<file path="src/rtl/if_stage_pkg.sv">
// Shared rv32i fetch-stage types: machine word, opcodes, IF FSM states and the IF/ID slot record.
// The B-type immediate helper exists only when IF_BTFN_PREDICT_EN is defined.
package if_stage_pkg;

   typedef logic [31:0] rv32i_word;

   typedef enum logic [6:0] {
      op_lui   = 7'b0110111,
      op_auipc = 7'b0010111,
      op_jal   = 7'b1101111,
      op_jalr  = 7'b1100111,
      op_br    = 7'b1100011,
      op_load  = 7'b0000011,
      op_store = 7'b0100011,
      op_imm   = 7'b0010011,
      op_reg   = 7'b0110011,
      op_csr   = 7'b1110011
   } rv32i_opcode;

   // FETCH: read outstanding; HOLD: fetched word parked in skid; DRAIN: discard one stale response.
   typedef enum logic [1:0] {
      FETCH = 2'd0,
      HOLD  = 2'd1,
      DRAIN = 2'd2
   } if_state_t;

   typedef struct packed {
      rv32i_word pc;
      rv32i_word instruction;
      logic      valid;
      logic      pred_taken;
   } if_id_t;

   localparam rv32i_word IF_RESET_PC = 32'h0000_0060;

   function automatic rv32i_word word_align(input rv32i_word addr);
      return addr & ~32'h0000_0003;
   endfunction

`ifdef IF_BTFN_PREDICT_EN
   function automatic rv32i_word b_imm(input rv32i_word instr);
      return {{20{instr[31]}}, instr[7], instr[30:25], instr[11:8], 1'b0};
   endfunction
`endif

endpackage

</file>
<file path="src/rtl/if_stage_pc_reg.sv">
// Fetch program counter: 32-bit register with load enable, async active-low reset to RESET_PC.
module pc_reg
   import if_stage_pkg::*;
#(
   parameter logic [31:0] RESET_PC = IF_RESET_PC
) (
   input  logic        clk,
   input  logic        rst,
   input  logic        load,
   input  logic [31:0] d,
   output logic [31:0] pc
);

   // NOTE: sequential state uses non-blocking assignments so every flop samples pre-edge values.
   always_ff @(posedge clk or negedge rst) begin
      if (!rst) begin
         pc <= RESET_PC;
      end else if (load) begin
         pc <= d;
      end
   end

endmodule

</file>
<file path="src/rtl/if_stage.sv">
// rv32i instruction-fetch stage: owns the PC, drives imem reads and the registered IF/ID slot.
// Optional backward-taken branch prediction is enabled by defining IF_BTFN_PREDICT_EN.
module if_stage
   import if_stage_pkg::*;
#(
   parameter logic [31:0] RESET_PC = 32'h0000_0060
) (
   input  logic        clk,
   input  logic        rst,
   output logic        imem_read,
   output logic [31:0] imem_address,
   input  logic [31:0] imem_rdata,
   input  logic        imem_resp,
   input  logic        stall_in,
   input  logic        redirect,
   input  logic [31:0] redirect_pc,
   output logic        if_valid,
   output logic [31:0] if_pc,
   output logic [31:0] if_instruction,
   output logic        if_pred_taken
);

   if_state_t state;
   if_state_t state_next;
   rv32i_word pc;
   rv32i_word pc_next;
   rv32i_word seq_pc;
   rv32i_word drain_addr;
   logic      pc_load;
   logic      pred;
   logic      slot_free;
   if_id_t    slot;
   if_id_t    slot_next;
   if_id_t    skid;
   if_id_t    skid_next;
   if_id_t    fetched;

   pc_reg #(
      .RESET_PC (RESET_PC)
   ) u_pc_reg (
      .clk  (clk),
      .rst  (rst),
      .load (pc_load),
      .d    (pc_next),
      .pc   (pc)
   );

`ifdef IF_BTFN_PREDICT_EN
   // Backward conditional branches are predicted taken; EX redirects on a mispredict.
   assign pred   = (imem_rdata[6:0] == op_br) && imem_rdata[31];
   assign seq_pc = pred ? pc + b_imm(imem_rdata) : pc + 32'd4;
`else
   assign pred   = 1'b0;
   assign seq_pc = pc + 32'd4;
`endif

   assign slot_free = !slot.valid || !stall_in;
   assign fetched   = '{pc: pc, instruction: imem_rdata, valid: 1'b1, pred_taken: pred};

   // NOTE: every always_comb output gets a default first, so no path can infer a latch.
   always_comb begin
      state_next = state;
      pc_load    = 1'b0;
      pc_next    = seq_pc;
      slot_next  = slot;
      skid_next  = skid;

      case (state)
         FETCH: begin
            if (imem_resp) begin
               pc_load = 1'b1;
               if (slot_free) begin
                  slot_next = fetched;
               end else begin
                  skid_next  = fetched;
                  state_next = HOLD;
               end
            end else if (slot_free) begin
               slot_next.valid = 1'b0;
            end
         end
         HOLD: begin
            if (!stall_in) begin
               slot_next       = skid;
               skid_next.valid = 1'b0;
               state_next      = FETCH;
            end
         end
         DRAIN: begin
            if (slot_free) begin
               slot_next.valid = 1'b0;
            end
            if (imem_resp) begin
               state_next = FETCH;
            end
         end
         default: begin
            state_next = FETCH;
         end
      endcase

      // A redirect overrides everything; a read still in flight must finish on its old address.
      if (redirect) begin
         slot_next.valid = 1'b0;
         skid_next.valid = 1'b0;
         pc_load         = 1'b1;
         pc_next         = word_align(redirect_pc);
         state_next      = ((state != HOLD) && !imem_resp) ? DRAIN : FETCH;
      end
   end

   always_ff @(posedge clk or negedge rst) begin
      if (!rst) begin
         state      <= FETCH;
         slot       <= '0;
         skid       <= '0;
         drain_addr <= '0;
      end else begin
         state <= state_next;
         slot  <= slot_next;
         skid  <= skid_next;
         if (redirect && (state == FETCH) && !imem_resp) begin
            drain_addr <= word_align(pc);
         end
      end
   end

   assign imem_read      = rst && (state != HOLD);
   assign imem_address   = (state == DRAIN) ? drain_addr : word_align(pc);
   assign if_valid       = slot.valid;
   assign if_pc          = slot.pc;
   assign if_instruction = slot.instruction;
   assign if_pred_taken  = slot.pred_taken;

endmodule

</file>
<file path="config.mk">
export PLATFORM = ihp-sg13g2
export DESIGN_NAME = if_stage
export DESIGN_NICKNAME = d
export VERILOG_FILES = /design/src/rtl/if_stage_pkg.sv /design/src/rtl/if_stage_pc_reg.sv /design/src/rtl/if_stage.sv
export SDC_FILE = /design/constraint.sdc
export NUM_CORES = 1
export LEC_CHECK = 0
export ABC_AREA = 1
export BUFFER_PORTS_ARGS = -buffer_cell sg13g2_buf_2
export CAP_MARGIN = 20
export CORE_ASPECT_RATIO = 1.1
export CORE_UTILIZATION = 45
export DETAILED_ROUTE_END_ITERATION = 7
export GPL_TIMING_DRIVEN = 0
export PLACE_DENSITY_LB_ADDON = 0.15
export REMOVE_ABC_BUFFERS = 1
export SETUP_SLACK_MARGIN = 0.05
export SLEW_MARGIN = 20
export SYNTH_ARGS = -nofsm -noshare
export SYNTH_HDL_FRONTEND = slang
export SYNTH_HIERARCHICAL = 1
export SYNTH_SLANG_ARGS = --single-unit
</file>
<file path="constraint.sdc">
create_clock -name clk -period 2.4 [get_ports clk]
set_clock_uncertainty 0.05 [all_clocks]
set_input_delay 0.12 -clock clk [delete_from_list [all_inputs] [get_ports clk]]
set_output_delay 0.12 -clock clk [all_outputs]
set_load 0.02 [all_outputs]
</file>
Yosys cells after proc, flatten, opt, wreduce, memory -nomap -nowiden:

Index checks and enable logic that the tools add are counted.

* flip-flop bits (word level): 195
* bits in latches: 0
* bits in writable memories: 0
* memory bits (read-only): 0
* logic and storage cells: 67
* memories kept: 0

* $add $sub $neg: 1
* multipliers: 0
* div/mod/pow operators: 0
* $lt $le $gt $ge: 0
* eq/ne operators: 11
* shifts and indexed selects: 0
* muxes and demuxes: 27
* bitwise logic cells: 1
* reduce and logical (&&, ||, !) cells: 17

Operators by type and width (number)
* 2-to-1 mux 66 bit: 2
* case mux 64 bit (2 select lines): 1
* 2-to-1 mux 32 bit: 2
* 2-to-1 mux 64 bit: 1
* adder 32 x 3 -> 32 bit (second input constant): 1
* 2-to-1 mux 2 bit: 8
* != test 3 bit (second input constant): 4
* AND reduction 4 bit: 3
* 2-to-1 mux 1 bit: 9
* != test 2 bit (second input constant): 3
* case mux 2 bit (3 select lines): 1
* AND reduction 3 bit: 2
* logical AND 1 bit: 4
* != test 4 bit (second input constant): 1
* case mux 1 bit (2 select lines): 2
* nonzero test 4 bit: 1
* logical NOT 1 bit: 3
* case mux 1 bit (3 select lines): 1
* nonzero test 3 bit: 1
* equality test 2 x 1 -> 1 bit (second input constant): 1
* equality test 2 bit (second input constant): 1
* logical NOT 2 bit: 1
* != test 2 x 1 -> 1 bit (second input constant): 1
* nonzero test 2 bit: 1
* 2 further kinds: 2

Depth between registers and ports, before layout:

* depth after elaboration: 6
* mapped depth: 15
* mapped depth without buffers: 15

Hierarchy:

Netlist, hierarchy kept.

By module, submodules not included
* if_stage: instances 1, cells each 1019, area an instance 14615.0 µm², seq. area each 7936.2 µm²
* pc_reg: instances 1, cells each 140, area an instance 2794.2 µm², seq. area each 1567.6 µm²

Worst setup path before layout:

No wires, ideal clock.

* path type: reg-to-reg
* start: register u_pc_reg.pc[2]
* end: register u_pc_reg.pc[27]
* library setup time: 0.116 ns
* data arrival time: 1.994 ns
* data required time: 2.234 ns
* path slack: 0.240 ns
* cell stages (with the launch flop): 14
* period minus slack after synthesis: 2.160 ns
* cells stage by stage: dfrbpq_1 -> nand3_1 -> nor3_2 -> nand4_1 -> nor3_2 -> nand4_1 -> nor3_2 -> nand4_1 -> nor3_2 -> nand2_1 -> xnor2_1 -> a21oi_1 -> nand2_1 -> nand2_2

* word-level cells in the longest chain between the ends: 2

RTL lines
* start, declared: line if_stage_pc_reg.sv:11 `output logic [31:0] pc`
* start signal, assigned: line if_stage_pc_reg.sv:17 `pc <= RESET_PC;`
* start signal, assigned: line if_stage_pc_reg.sv:19 `pc <= d;`
* adder 32 x 3 -> 32 bit: line if_stage.sv:54 `assign seq_pc = pc + 32'd4;`
* 2-to-1 mux 32 bit: line if_stage.sv:103 `if (redirect) begin`
* via pc_next[27]: line if_stage.sv:26 `rv32i_word pc_next;`

The timed path passes the listed nets, and every way through them passes these cells.
A chain may end at the register's enable or synchronous reset.

Worst setup path after layout:

* start: register u_pc_reg.pc[2]
* end: register u_pc_reg.pc[25]

Same word-level chain as after synthesis.

==> flow_metrics.env <==
export IMPL_status="finished with violations"
export IMPL_violations="fanout limit"
export IMPL_vdd_drop_max_uv=11300
export IMPL_largest_reg_flops=65
export IMPL_synth_top_cell_area_share_pct=54.6
export IMPL_syn2layout_area_growth_pct=27.1
export IMPL_cts_root_buf="buf_8"
export IMPL_dpl_worst_slack_ps=-531
export IMPL_antenna_cells=0
export IMPL_boundaryPins=168
export IMPL_multiInputGateArea_sq_um=6420
export IMPL_path_class="reg -> reg"
export IMPL_powerDensity_nw_per_um2=569
export IMPL_synth_area_leader_cell="dfrbpq_1"
export IMPL_grt_pass1_vias=9027
export IMPL_cp_start_kind="flip-flop"
export IMPL_start_util_pct=45.6
export IMPL_worstPathArrival_ps=2490
export IMPL_design_die_area_sq_um=53700
export IMPL_wl_microns=38700
export IMPL_yosysSeqAreaShare_pct=54.6
export IMPL_hold_viol=0
export IMPL_clock_latency_ps=370
export IMPL_via_count=8725
export IMPL_num_rows=54
export IMPL_finalSetupViolCount=0
export IMPL_register_area_sq_um=9510
export IMPL_clock_path_buffers=3
export IMPL_dp_cells=1391
export IMPL_final_util_pct=57.9
export IMPL_grt_pass1_wl_microns=60000
export IMPL_routedWlPerCell_microns=25.0
export IMPL_die_h_microns=241
export IMPL_hold_path_class="in -> reg"
export IMPL_n_tap_cell=0
export IMPL_stdcell_count=1549
export IMPL_grt_max_degree=17
export IMPL_track_usage_pct=9.56
export IMPL_netlist_top_cells_count="255 x nand2_1, 204 x o21ai_1, 194 x dfrbpq_1, 131 x inv_1, 94 x nor2_1"
export IMPL_drv_fanout=1
export IMPL_finalCritPeriodShare_pct=95.2
export IMPL_nFillCells=2135
export IMPL_place_hpwl_microns=28200
export IMPL_required_ps=2600
export IMPL_max_cap_violations=0
export IMPL_power_leakage_nw=1140
export IMPL_worstMarginPinSlew_ps=383
export IMPL_ys_warn_count=4
export IMPL_drt_iter0_drc=400
export IMPL_drive_gt1_share_pct=19.2
export IMPL_antenna_found_initial=0
export IMPL_top_register="skid"
export IMPL_clock_sinks=194
export IMPL_synth_most_common_cell="nand2_1"
export IMPL_slew_violations=0
export IMPL_ys_ff_latch=194
export IMPL_fmax_mhz=438
export IMPL_clkTransAtPathRegs_ps=30
export IMPL_die_w_microns=223
export IMPL_tns_ps=0
export IMPL_synth_area_per_cell_sq_um=15.0
export IMPL_path_max_fanout=7
export IMPL_netlist_instances=1159
export IMPL_r2r_cells=19
export IMPL_route_antenna_remaining_nets=0
export IMPL_synthTopCellsByArea="dfrbpq_1 55%, nand2_1 11%, o21ai_1 11%, a21oi_1 4.6%, inv_1 4.1%"
export IMPL_synth_cell_types=23
export IMPL_ys_flop_type="dfrbpq_1"
export IMPL_drcViolationCount=0
export IMPL_hold_depth=6
export IMPL_cp_end_kind="flip-flop"
export IMPL_min_period_ps=2290
export IMPL_io_buffers=162
export IMPL_cts_tree="done"
export IMPL_syn_area_sq_um=17400
export IMPL_worst_slack_ps=114
export IMPL_overflow=0
export IMPL_nets=1618
export IMPL_vias_per_cell=5.63
export IMPL_power_mw=12.6
export IMPL_core_sq_um=38200
export IMPL_cts_buffers=49
export IMPL_rsz0062_at_grt="true"
export IMPL_htreeDepth=5
export IMPL_dr_pass1_iters=4
export IMPL_place_gp_congestion=0.518
export IMPL_slew_headroom_pct=84.7
worst max-delay path, stage by stage (launching register included):
cell and delay, ps:
dfrbpq_2 220, nand3_1 100, buf_2 100, nor3_2 100, nand4_1 110, buf_2 110
nor3_2 150, nand4_1 130, buf_2 120, nor3_2 150, nand4_1 130, buf_4 120
buf_8 80, nor2_2 60, nand3_1 120, nand2_1 60, nand3_1 70, o21ai_1 50
nand2_1 80, nand2_2 40
area by class of cell:
cell class / instances / share of cell area [%]
clock buffer: 49 / 6.80
clock inverter: 2 / 0.0492
inverter: 134 / 3.44
multi-input combinational: 756 / 29.0
sequential: 194 / 43.0
tie: 3 / 0.0984
timing repair buffer: 411 / 17.7
logic make-up after synthesis:
logic type | count (synthesis) | synth area share (%)
AOI/OAI and AO/OA | 293 | 15.3
buffers and inverters | 208 | 8.63
xor gates and xnor gates | 3 | 0.250
DFF | 194 | 54.6
other | 1 | 0.0417
and+or+nand+nor | 460 | 21.2
metrics by stage:
stage	area, sq um	hold slack, ps
final	22100	21.8
after global routing	22100	52.6
after CTS	22000	9.20
after detailed placement	19200	230
after floorplan	16700	167
after global placement	18200	227
placed cells by master, fill, tap and decap left out, types with 34 or more instances in the layout:
cell type      synthesis  layout
o21ai_1              204     204
nand3_1               34      34
nand2_1              255     252
inv_1                131     133
nand2_2               61      64
dfrbpq_1             194     191
a21oi_1               88      88
buf_1                 66     176
nor2_1                94      91
buf_8                  3      35
buf_2                  1     168
dlygate4sd3_1          0      64
worst paths after layout:
kind | start | end | slack (ps)
hold reg to reg | u_pc_reg/pc[5] | u_pc_reg/pc[5] | 240
setup / recovery | u_pc_reg/pc[2] | u_pc_reg/pc[25] | 110
min in group asynchronous | rst | u_pc_reg/pc[26] | 280
setup reg to reg | u_pc_reg/pc[2] | u_pc_reg/pc[25] | 110
hold / removal | redirect_pc[5] | u_pc_reg/pc[5] | 20
max in group asynchronous | rst | drain_addr[12] | 1370
per-layer routing:
layer / wire length [microns] / vias up / global-route usage [%]
Metal1: - / 4625 / -
Metal2: 19800 / 3967 / 22.6
Metal3: 18000 / 133 / 16.1
Metal4: 820 / 0 / 0.0804
Metal5: 0 / - / 0
power by group:
group	internal, mW	switching [mW]
Clock	1.98	1.01
Sequential	6.22	0.400
Combinational	1.13	1.85
Total	9.33	3.26
what timing repair did:
| item | CTS | global route |
|---|---|---|
| endpoints found under the hold margin | 95 | 0 |
| setup buffers | 29 | 18 |
| cloned | 0 | 0 |
| pin swaps | 6 | 18 |
| setup endpoints to repair | 11 | 26 |
| hold buffers | 64 | 0 |
| resized for setup | 0 | 15 |
(Power assumes the default switching activity.)
